`src/rtl/core_alu_sched.sv`:
```
// Round-robin scheduler sharing one combinational ALU between N requesters, one op in flight.
// Optional macro CORE_ALU_SCHED_BYPASS_EN lets RESP hand off straight to the next ISSUE.
module core_alu_sched #(
    parameter int W   = 16,
    parameter int N   = 2,
    parameter int OPW = 3
) (
    input  logic             clk,
    input  logic             rst_n,
    input  logic [N-1:0]     req_valid,
    output logic [N-1:0]     req_ready,
    input  logic [N*OPW-1:0] req_op,
    input  logic [N*W-1:0]   req_a,
    input  logic [N*W-1:0]   req_b,
    output logic [N-1:0]     rsp_valid,
    input  logic [N-1:0]     rsp_ready,
    output logic [W-1:0]     rsp_q,
    output logic             alu_start,
    output logic [OPW-1:0]   alu_op,
    output logic [W-1:0]     alu_a,
    output logic [W-1:0]     alu_b,
    input  logic [W-1:0]     alu_q
);

    localparam int IW = (N > 1) ? $clog2(N) : 1;

    typedef enum logic [1:0] {IDLE, ISSUE, RESP} state_t;

    state_t         state;
    logic [IW-1:0]  grant;
    logic [IW-1:0]  last;
    logic [IW-1:0]  win;
    logic [IW-1:0]  idx;
    logic           found;
    logic           can_accept;
    logic           accept;

    logic [OPW-1:0] op_arr [N];
    logic [W-1:0]   a_arr  [N];
    logic [W-1:0]   b_arr  [N];

    for (genvar i = 0; i < N; i++) begin : g_unpack
        assign op_arr[i] = req_op[i*OPW +: OPW];
        assign a_arr[i]  = req_a[i*W +: W];
        assign b_arr[i]  = req_b[i*W +: W];
    end

    // Search starts just past the previous winner so every requester gets a turn.
    always_comb begin
        found = 1'b0;
        win   = '0;
        idx   = '0;
        for (int k = 1; k <= N; k++) begin
            idx = IW'((int'(last) + k) % N);
            if (!found && req_valid[idx]) begin
                found = 1'b1;
                win   = idx;
            end
        end
    end

`ifdef CORE_ALU_SCHED_BYPASS_EN
    assign can_accept = (state == IDLE) || ((state == RESP) && rsp_ready[grant]);
`else
    assign can_accept = (state == IDLE);
`endif

    assign accept    = can_accept && found;
    assign req_ready = accept ? (N'(1) << win) : '0;

    // Operands are latched straight into the ALU drive registers, so they hold between ops.
    always_ff @(posedge clk or negedge rst_n) begin
        if (!rst_n) begin
            state     <= IDLE;
            grant     <= '0;
            last      <= IW'(N - 1);
            alu_start <= 1'b0;
            alu_op    <= '0;
            alu_a     <= '0;
            alu_b     <= '0;
            rsp_q     <= '0;
            rsp_valid <= '0;
        end else begin
            alu_start <= accept;
            if (accept) begin
                alu_op <= op_arr[win];
                alu_a  <= a_arr[win];
                alu_b  <= b_arr[win];
                grant  <= win;
                last   <= win;
            end
            case (state)
                IDLE: begin
                    if (accept) begin
                        state <= ISSUE;
                    end
                end
                ISSUE: begin
                    rsp_q     <= alu_q;
                    rsp_valid <= N'(1) << grant;
                    state     <= RESP;
                end
                RESP: begin
                    if (rsp_ready[grant]) begin
                        rsp_valid <= '0;
                        state     <= accept ? ISSUE : IDLE;
                    end
                end
                default: state <= IDLE;
            endcase
        end
    end

endmodule

```
`config.mk`:
```
export PLATFORM = asap7
export DESIGN_NAME = core_alu_sched
export DESIGN_NICKNAME = d
export VERILOG_FILES = /design/src/rtl/core_alu_sched.sv
export SDC_FILE = /design/constraint.sdc
export NUM_CORES = 1
export LEC_CHECK = 0
export BUFFER_PORTS_ARGS = -buffer_cell BUFx2_ASAP7_75t_R
export CORE_ASPECT_RATIO = 1.4
export CORE_MARGIN = 2
export CORE_UTILIZATION = 25
export CORNER = TC
export CTS_CLUSTER_DIAMETER = 20
export DETAILED_ROUTE_END_ITERATION = 8
export GPL_TIMING_DRIVEN = 0
export PLACE_DENSITY = 0.6
export REMOVE_ABC_BUFFERS = 1
export SLEW_MARGIN = 20
export SYNTH_ARGS = -nofsm -noshare
export SYNTH_HDL_FRONTEND = slang
export SYNTH_SLANG_ARGS = --single-unit
```
`constraint.sdc`:
```
# times in ps, capacitances in fF
create_clock -name clk -period 220 [get_ports clk]
set_input_delay 66 -clock clk [delete_from_list [all_inputs] [get_ports clk]]
set_output_delay 66 -clock clk [all_outputs]
set_load 2 [all_outputs]
```
**Word level (Yosys, flattened, before mapping)**

Cells that the tools add are included.

- Add/subtract/negate cells: 2
- Multipliers: 0
- Divide/modulo/power cells: 0
- Magnitude comparators: 4
- Equality and inequality tests: 4
- Shift-type cells: 2
- Multiplexer cells: 26
- Bitwise gates (word level): 1
- Reduce and logical (&&, ||, !) cells: 7

Operators with widths:

| cell | number |
|---|---|
| $mux 16 | 6 |
| $mux 1 | 11 |
| $mux 3 | 3 |
| $mux 2 | 4 |
| $lt 1x2->1 const B | 3 |
| $pmux 2 s3 | 1 |
| $pmux 2 s2 | 1 |
| $reduce_and 2->1 | 2 |
| $shl 1x1->2 const A | 2 |
| $add 1x1->1 const B | 2 |
| $eq 2x1->1 const B | 1 |
| $eq 2x2->1 const B | 1 |
| $ge 2x2->1 const B | 1 |
| $logic_and 1x1->1 | 2 |
| $logic_not 2->1 | 1 |
| $ne 2x1->1 const B | 1 |
| $ne 2x2->1 const B | 1 |
| $not 1->2 | 1 |
| $reduce_bool 2->1 | 1 |
| $logic_not 1->1 | 1 |

- Flip-flop bits (word level): 58
- Latch bits: 0
- RAM bits: 0
- ROM bits: 0
- Input bits: 92
- Output and inout port bits: 56
- Memories kept: 0

**Longest topological paths before layout**

Gate-level depths: netlist (run 1).

- Word-level depth: 11
- Depth in mapped cells: 5
- Depth with buffers taken out: 4

**Worst setup path before layout (run 1)**

OpenSTA, ideal clock, no wires.

- Kind: register to output
- Start: register state[0]
- End: output req_ready[0]
- Arrival: 167.3 ps
- Required time: 154.0 ps
- Path slack: -13.3 ps
- Stages on the path, launching flop included: 4
- Path buffers: 1
- Cells stage by stage: DFFASRHQNx1 AND2x4 OA211x2 BUFx6f

- Longest elaborated chain between the ends: 3

RTL lines:

| item | RTL line | source |
|---|---|---|
| start, declared | 29 | `state_t state;` |
| start signal, assigned | 106 | `state <= accept ? ISSUE : IDLE;` |
| $logic_not 2->1 | 65 | `assign can_accept = (state == IDLE);` |
| $logic_and 1x1->1 | 68 | `assign accept = can_accept && found;` |
| $mux 2 | 69 | `assign req_ready = accept ? (N'(1) << win) : '0;` |
| end, declared | 11 | `output logic [N-1:0] req_ready,` |

No other way between the ends.

**Worst setup path after layout (run 1)**

Same ends and word-level chain as after synthesis.

==> key figures, run 1 <==
Clock network
  • Number of hold buffers added after CTS: 0
  • Maximum level of the CTS H-tree: 3
  • Clock edge transition at the registers on the reported setup and hold paths: 19 ps
  • TritonCTS clock tree: built
  • Buffer depth of the longest clock path: 2
  • Cell at the root of the clock tree: BUFx4
  • Cts bufs inserted: 9
  • Worst-skew pair later-pin latency: 60 ps
  • CTS sink cnt: 58

Place
  • Placement-stage cell area: 53.73 um2
  • Port Buffer Count: 147
  • Setup Slack @ Placement: -138.6 ps
  • Placed wire-length estimate: 875.8 um
  • Final estimated routing congestion in global placement: 0.5520

STA
  • Minimum period implied by the final worst setup slack: 279.6 ps
  • Timing-limited maximum frequency: 3576 MHz
  • Tightest hold margin: 11.35 ps
  • Worst-case setup margin in the final layout: -59.63 ps
  • Setup repair after global routing missed its margin: true
  • Slew headroom: 74.38%
  • Final hold vios: 0
  • Max-slew violation count: 0
  • Fin crit share: 127.1%
  • Maximum clock skew at final layout: ~2.7 ps
  • Measured slew at the worst slew-check pin: 81.98 ps
  • Final setup viols: 63

Detailed routing
  • Highest layer used for signal routing: M5
  • Number of iterations in the first detailed-routing pass: 4
  • Routed M2 length: 414 um
  • Average routed wire per standard cell: 2.019 um
  • Detailed-route vias per instance: 5.563
  • Final wirelength: 1187 um
  • Total via count after detailed routing: roughly 3300
  • Post-route DRC: 0
  • Amount of wire on M3 after detailed routing: 502 um
  • Final ANT Viol Nets: 0
  • Routed length on M4: 185 um
  • Starting DRT DRC Count: 67

Logic synthesis
  • Prevailing post-synth register cell: DFFASRHQNx1
  • Top cells by area in the synthesized netlist: DFFASRHQNx1 58%, AO222x2 14%, INVx1 7.0%, AO21x1 6.0%, AND3x1 3.7%
  • Synthesized-area fraction occupied by and/or/nand/nor cells: 6.780%
  • Post-synth design cell area: 37.85 um2
  • Library cells used by synthesis: 19
  • Biggest area consumer among synthesized cells: DFFASRHQNx1
  • Warnings from Yosys: 1
  • Main combinational cell family by area after synthesis: compound AO/OA/AOI/OAI gates
  • Post-synthesis compound-gate area fraction: 24.46%
  • Mean Syn Cell Area: 0.1631 um2
  • Fraction of the yosys area taken by sequential cells: 58.09%
  • Cells after Synth: 232
  • Area share of the leading cell type in the synthesized netlist: about three fifths
  • FF+latch count, synth: 58
  • Xor and xnor area share after synthesis: 0%
  • Async set-reset flop share out of synthesis: 100.0%
  • Adder-cell area share of the yosys netlist: 0%

Final layout
  • Share of layout cells above drive strength 1: 53.73%
  • Filler cells: 760
  • Top library cells by usage in the layout, fill and taps aside: 93 x BUFx2, 83 x BUFx3, 60 x INVx1, 58 x DFFASRHQNx1, 58 x TIEHIx1
  • Footprint of the multi-input gates: roughly 12 um2
  • Final core utilization: 41.41%
  • Relative area change from synthesis to final layout: 61.48%
  • Number of nets in the finished design: around 570
  • Final instance area: 61.12 um2
  • Most common cell after layout, fill and taps aside: BUFx2
  • Storage element area: approximately 22 um2
  • Antenna diode count: 0

Power and ir drop
  • Part of the total power dissipated in combinational logic: 56.7%
  • Sequential fraction of design power: 29.5%
  • Switching Share: 32.94%
  • Net switching component of the power: 0.0006487 W
  • Leak pwr: ~44 nW
  • Clock network power share: 13.8%
  • Internal portion of total power: about 0.0013 W
  • Total power draw: 0.001969 W
  • Areal power density over the cells: 32220 nW/um2
  • Worst voltage drop across the vdd grid: 0.008861 V

Worst hold path
  • Type of the most critical hold path: in -> async

Worst setup path
  • Type of origin of the critical path: register
  • Critical setup path kind: reg -> out
  • Data required, critical path: 154 ps
  • Worst path arrival time: 214 ps
  • Launch point of the critical path: state[0]
  • Critical Path Fanout Max: 2
  • RR Startpoint: state[0]
  • Number of cells on the worst reg-to-reg path: 5
  • Setup crit end kind: output pin
  • FF-to-FF End: alu_a[4]
  • Timing endpoint of the critical path: req_ready[0]
  • R2R setup slack: -21 ps

Status
  • Status: finished with violations
  • Violations in the final reports: setup timing

Floorplanning
  • Starting density of the core: 25.64%
  • Number of placement rows: 53
  • Die W: around 14 um
  • Chip Height: 18.56 um
  • Total die area: 267.2 um2
  • CORE AREA: 147.6 um2
  • I/O pin total: 148

GRT
  • Residual overflow from global routing: 0
  • Number of global-route vias before repair: around 3200
  • Global-route usage over all layers: 5.361%
  • Largest net degree at the start of global routing: 26
  • First-pass GRT wire length: between 1500 and 2000 um

Flow run
  • Number of max-cap violations: 0
per-layer routing:
metal / GRT usage (%) / up-vias
M7: 0 / -
M6: 0 / 0
M5: 2.681 / 0
M4: 4.424 / 65
M3: 9.669 / 231
M2: 9.889 / 1732
M1: - / 1243
power groups by stage:
| stage | Combinational, W | Clock (W) | Sequential, W |
|---|---|---|---|
| final | 0.00112 | 0.000272 | 0.000581 |
| after global routing | 0.00118 | 0.000289 | 0.000588 |
| after CTS | 0.00109 | 0.000278 | 0.000582 |
| after detailed placement | 0.000844 | 0 | 0.000606 |
| after global placement | 0.000824 | 0 | 0.000605 |
| after floorplan | 0.000563 | 0 | 0.000597 |
Yosys cell counts (2+ instances only):
library cell	n
AND2x4	2
OA21x2	3
INVx1	61
BUFx3	7
OAI21x1	2
AO21x1	26
AO222x2	30
DFFASRHQNx1	58
NAND2x1	2
BUFx2	5
AND2x2	8
AND3x1	16
BUFx6f	2
OA22x2	5
through the flow:
stage,TNS (ps),cells
2_1_floorplan,-2957,275
3_3_place_gp,-5558,528
3_5_place_dp,-4905,532
4_1_cts,-809.3,577
5_1_grt,-1365,588
6_report,-675.0,588
final cells by class:
cell class,instances,share of cell area [%]
tap,106,5.057
inverter,62,4.509
timing repair buffer,188,26.84
multi-input combinational,100,20.21
clock buffer,16,3.268
tie,58,4.151
sequential,58,35.97
timing repair:
action,4_1_cts,5_1_grt
resized for setup,72,2
hold endpoints to repair,0,0
setup buffers,23,11
setup endpoints to repair,113,106
gates cloned,6,0
pin swaps,5,11
kinds of logic after synthesis:
logic type,count (synthesis)
other cells,1
flops,58
compound gates,69
buf+inv,76
simple gates,28
sequential cells by signal, indices dropped and copies added (netlist names):
| signal | count |
|---|---|
| alu_a | 16 |
| alu_b | 16 |
| rsp_q | 16 |
| alu_op | 3 |
| rsp_valid | 2 |
| state | 2 |
| alu_start | 1 |
| grant | 1 |
| last | 1 |
how the worst min path moves through the flow:
stage                     end
floorplan                last
global placement    rsp_q[14]
detailed placement   rsp_q[9]
CTS                 rsp_q[11]
global route        rsp_q[11]
finish              rsp_q[11]
critical path, stage by stage, from the launching register on:
cell and delay (ps):
DFFASRHQNx1 65, AND2x4 27, OA211x2 40, BUFx6f 21
Note: power is estimated with default switching activity, not from simulation.
==> run 2, diff against run 1 <==
Settings changed: SKIP_CTS_REPAIR_TIMING from default to 1.
==> run 2 against run 1 <==
Core utilization hardly changed. First-iteration DRC count is 15% higher. The run still ends with setup timing unresolved. Sequential power is 0.9% higher. Sequential share of layout area hardly changed. Via count is 1.2% higher. Total power is 0.83% higher. Highest routed layer unchanged. Critical path depth is 7 higher. Combinational power hardly changed. Fmax is 6.8% lower.
==> key figures, run 2 (synthesized netlist as in run 1, its figures left out) <==
Status
  • Status: finished with violations
  • Violations in the final reports: setup timing

Detailed routing
  • Detailed-route vias per instance: 5.666
  • Post-route DRC: 0
  • Starting DRT DRC Count: between 70 and 80
  • Average routed wire per standard cell: 2.022 um
  • Number of iterations in the first detailed-routing pass: 4
  • Final ANT Viol Nets: 0
  • Final wirelength: 1181 um
  • Total via count after detailed routing: 3309

Final layout
  • Top library cells by usage in the layout, fill and taps aside: 93 x BUFx2, 76 x BUFx3, 61 x INVx1, 58 x DFFASRHQNx1, 58 x TIEHIx1
  • Relative area change from synthesis to final layout: 61.40%
  • Number of nets in the finished design: 565
  • Filler cells: ~750
  • Share of layout cells above drive strength 1: roughly 53%
  • Antenna diode count: 0
  • Largest regs: alu_a (16), alu_b (16), rsp_q (16)
  • Fin cells: ~600
  • Most common cell after layout, fill and taps aside: BUFx2

Clock network
  • Clock edge transition at the registers on the reported setup and hold paths: around 19 ps
  • Cell at the root of the clock tree: BUFx4
  • Buffer depth of the longest clock path: 2
  • Worst-skew pair later-pin latency: 60 ps
  • Cts bufs inserted: 9
  • CTS sink cnt: slightly below 60
  • Maximum level of the CTS H-tree: 3
  • TritonCTS clock tree: built

STA
  • Setup repair after global routing missed its margin: true
  • Tightest hold margin: ~11 ps
  • Slew headroom: 56.70%
  • Minimum period implied by the final worst setup slack: 300.1 ps
  • Timing-limited maximum frequency: 3333 MHz
  • Max-slew violation count: 0
  • Final hold vios: 0
  • Final setup viols: 87
  • Fin crit share: 136.4%
  • Measured slew at the worst slew-check pin: 138.6 ps
  • Worst-case setup margin in the final layout: -80.07 ps
  • Maximum clock skew at final layout: around 2.9 ps

Worst setup path
  • Critical setup path kind: reg -> reg
  • Data required, critical path: 275 ps
  • Type of origin of the critical path: register
  • Critical Path Fanout Max: 5
  • Worst path arrival time: 355 ps
  • Setup crit end kind: register

GRT
  • First-pass GRT wire length: around 1600 um
  • Largest net degree at the start of global routing: 34
  • Number of global-route vias before repair: around 3000
  • Residual overflow from global routing: 0
  • Global-route usage over all layers: 4.842%

Floorplanning
  • I/O pin total: 148
  • Starting density of the core: about a quarter
  • Total die area: between 200 and 300 um2
  • CORE AREA: approximately 150 um2
  • Chip Height: about 19 um
  • Number of placement rows: 53
  • Die W: 14.40 um

Worst hold path
  • Type of the most critical hold path: in -> async

Power and ir drop
  • Leak pwr: about 44 nW
  • Areal power density over the cells: 32500 nW/um2
  • Worst voltage drop across the vdd grid: around 0.01 V

Place
  • Placed wire-length estimate: 875.8 um
  • Number of placed cells counting well taps: 532
  • Final estimated routing congestion in global placement: between 0.5 and 0.6
  • Port Buffer Count: approximately 150
  • Setup Slack @ Placement: -138.6 ps

Flow run
  • Number of max-cap violations: 0
==> run 2: changes by cell type in the layout (fill, tap and decap cells not counted), sizes merged <==
| cell | change |
|---|---|
| AND2 | -1 |
| BUF | -3 |
==> run 2: power breakdown <==
part	internal, W	total (W)	switching [W]	leakage [nW]
Sequential	0.000533	0.000586	0.0000534	9.97
Combinational	0.000634	0.00113	0.000493	31.2
Clock	0.000165	0.000273	0.000108	2.54
Total	0.00133	0.00199	0.000654	43.7
==> run 2: final cells by class <==
type,count,area [um2],area share (%)
timing repair buffer,185,16.49,26.99
tie,58,2.537,4.153
multi-input combinational,99,12.17,19.93
tap,106,3.091,5.060
clock buffer,16,1.997,3.270
inverter,62,2.814,4.606
sequential,58,21.99,35.99
==> run 2: worst max-delay path: stages, from the launching register on <==
cell	delay, ps
DFFASRHQNx1	76
AND2x4	29
BUFx3	17
BUFx6f	15
BUFx3	17
BUFx6f	15
OAI21x1	17
BUFx6f	27
BUFx3	20
BUFx6f	18
AO222x2	42
==> run 2: worst paths after layout <==
check	startpoint	to	slack, ps	cells past startpoint
max	state[1]	alu_b[13]	-80	10
min	rst_n	rsp_q[11]	11	1
max reg2reg	state[1]	alu_b[13]	-80	10
min reg2reg	rsp_q[7]	rsp_q[7]	70	2
max in group asynchronous	rst_n	last	118	2
min in group clk	req_a[17]	alu_a[1]	29	2
==> run 2: metrics by stage <==
stage                     instance area [um2]  TNS, ps  power, W  util, %
final                                   61.09    -3238  0.001986    41.39
after global placement                  52.88    -5558  0.001430    35.83
after floorplan                         39.07    -2957  0.001160        -
after global routing                    61.09    -4193  0.002068    41.39
after detailed placement                53.73    -4905  0.001450    36.40
after CTS                               55.72    -5308  0.001723    37.76
==> run 2: layer usage <==
metal	up-vias	global-route usage (%)	wire length (um)
M4	74	4.409	190
M7	-	0	0
M1	1234	-	-
M2	1746	9.083	411
M6	0	0	0
M5	0	2.532	81
M3	255	8.209	497
==> run 3, diff against run 2 <==
Settings changed: CORE_UTILIZATION 25 to 30, PLACE_DENSITY 0.6 to 0.68.
==> run 3 against run 2 <==
The run still ends with setup timing unresolved. Clock-buffer cell count unchanged. Sequential cell count unchanged. Sequential share of layout area up 0.89 points. Combinational power down 8%. Final cell count down 2.4%. Via count down 2.4%. First-iteration DRC count up 22%. Core utilization up 7.6 points. Design area down 2.4%. Fmax up 1.1%. Total power down 4.5%. Critical path type is now reg -> out.
==> key figures, run 3 (synthesized netlist as in run 1, its figures left out) <==
Worst setup path
  • Setup crit end kind: output pin
  • Cell at the slowest stage of the critical path: DFFASRHQNx1
  • Largest stage delay, worst path: roughly 75 ps
  • Chain of cells forming the critical path: AND2x4, OA211x2, BUFx6f
  • Data required, critical path: around 150 ps
  • Worst path arrival time: 231 ps
  • Critical setup path kind: reg -> out
  • Critical Path Fanout Max: 4
  • Type of origin of the critical path: register

Clock network
  • Maximum level of the CTS H-tree: 3
  • Worst-skew pair later-pin latency: 60 ps
  • Cts bufs inserted: 9
  • Clock edge transition at the registers on the reported setup and hold paths: between 15 and 20 ps
  • Cell at the root of the clock tree: BUFx4
  • CTS sink cnt: 58
  • Buffer depth of the longest clock path: 2
  • TritonCTS clock tree: built

Flow run
  • Number of max-cap violations: 0

Detailed routing
  • Amount of wire on M3 after detailed routing: 474 um
  • Final wirelength: 1125 um
  • Starting DRT DRC Count: 94
  • Routed length on M4: 189 um
  • Final ANT Viol Nets: 0
  • Total via count after detailed routing: ~3200
  • Detailed-route vias per instance: 5.668
  • Routed M2 length: roughly 370 um
  • Post-route DRC: 0
  • Average routed wire per standard cell: 1.974 um
  • Number of iterations in the first detailed-routing pass: 4

Final layout
  • Filler cells: between 600 and 700
  • Number of nets in the finished design: 561
  • Share of layout cells above drive strength 1: 52.95%
  • Antenna diode count: 0
  • Largest regs: alu_a (16), alu_b (16), rsp_q (16)
  • Relative area change from synthesis to final layout: 57.51%
  • Most common cell after layout, fill and taps aside: BUFx2
  • Fin cells: 570
  • Top library cells by usage in the layout, fill and taps aside: 93 x BUFx2, 81 x BUFx3, 60 x INVx1, 58 x DFFASRHQNx1, 58 x TIEHIx1

STA
  • Timing-limited maximum frequency: between 3000 and 4000 MHz
  • Setup repair after global routing missed its margin: true
  • Final setup TNS: -890.3 ps
  • Tightest hold margin: roughly 5.5 ps
  • Worst-case setup margin in the final layout: -76.76 ps
  • Slew headroom: between 70% and 80%
  • Minimum period implied by the final worst setup slack: 296.8 ps
  • Fin crit share: 134.9%
  • Maximum clock skew at final layout: 2.875 ps
  • Final hold vios: 0
  • Max-slew violation count: 0
  • Measured slew at the worst slew-check pin: 85.81 ps
  • Final setup viols: 56

Floorplanning
  • Starting density of the core: between 30 and 40%
  • Die W: 13.49 um
  • Chip Height: approximately 17 um
  • CORE AREA: 121.8 um2
  • I/O pin total: 148
  • Number of placement rows: 48
  • Total die area: about 230 um2

Power and ir drop
  • Areal power density over the cells: between 30000 and 40000 nW/um2
  • Total power draw: roughly 0.0019 W
  • Worst voltage drop across the vdd grid: 0.007843 V
  • Leak pwr: 41.75 nW

GRT
  • Global-route usage over all layers: roughly 5.3%
  • Residual overflow from global routing: 0
  • Number of global-route vias before repair: 2948
  • Largest net degree at the start of global routing: 59
  • First-pass GRT wire length: 1558 um

Place
  • Number of placed cells counting well taps: 518
  • Port Buffer Count: 147
  • Final estimated routing congestion in global placement: roughly 0.55
  • Placed wire-length estimate: roughly 830 um

Worst hold path
  • Type of the most critical hold path: in -> async

Status
  • Status: finished with violations
  • Violations in the final reports: setup timing
==> run 3: cell types whose count changed in the layout (fill, tap and decap cells not counted) <==
cell / change
BUFx6f: -6
BUFx12f: -3
BUFx12: -1
INVx3: +2
INVx8: -1
BUFx3: +5
INVx1: -1
BUFx16f: +1
==> run 3: worst max-delay path, delay by kind of cell, from the launching register on <==
family          cells  cell delay (ps)
compound gates      1               42
buf+inv             1               22
flops               1               75
simple gates        1               31
==> run 3: power breakdown <==
| part | internal [W] | leakage [nW] | switching [W] | total [W] |
|---|---|---|---|---|
| Sequential | 0.000533 | 9.97 | 0.0000507 | 0.000583 |
| Combinational | 0.000569 | 29.2 | 0.000474 | 0.00104 |
| Clock | 0.000165 | 2.54 | 0.000106 | 0.000271 |
==> run 3: per-layer routing <==
metal | track usage (%) | vias to the layer above | part of all wire (%)
M1 | - | 1226 | -
M2 | 9.581 | 1685 | 32
M3 | 8.561 | 241 | 42
M4 | 5.015 | 77 | 17
M5 | 3.505 | 2 | 8.5
M6 | 0 | 0 | 0
M7 | 0 | - | 0
==> run 3: cell type report <==
cell class	instances	area, um2	share of cell area (%)
Sequential cell	58	21.99	36.88
Timing Repair Buffer	181	15.35	25.75
Multi-Input combinational cell	99	12.17	20.42
Tap cell	96	2.799	4.696
Inverter	62	2.770	4.647
Tie cell	58	2.537	4.255
Clock buffer	16	1.997	3.350
==> run 3: final timing paths <==
| path | start | endpoint | slack, ps | cells after the start |
|---|---|---|---|---|
| min | rst_n | rsp_q[7] | 6 | 1 |
| min reg2reg | rsp_q[15] | rsp_q[15] | 70 | 2 |
| max in group asynchronous | rst_n | last | 131 | 2 |
| min in group clk | req_b[24] | alu_b[8] | 30 | 2 |
| max reg2reg | state[1] | alu_a[15] | -22 | 6 |
| max | state[1] | req_ready[0] | -77 | 3 |
==> run 3: stage by stage <==
stage	setup WS (ps)	instance area (um2)	utilization (%)
3_3_place_gp	-132.8	52.59	43.19
4_1_cts	-201.2	54.59	44.83
5_1_grt	-84.35	59.62	48.96
3_5_place_dp	-133.8	52.59	43.19
6_report	-76.76	59.62	48.96
2_1_floorplan	-75.94	39.07	-
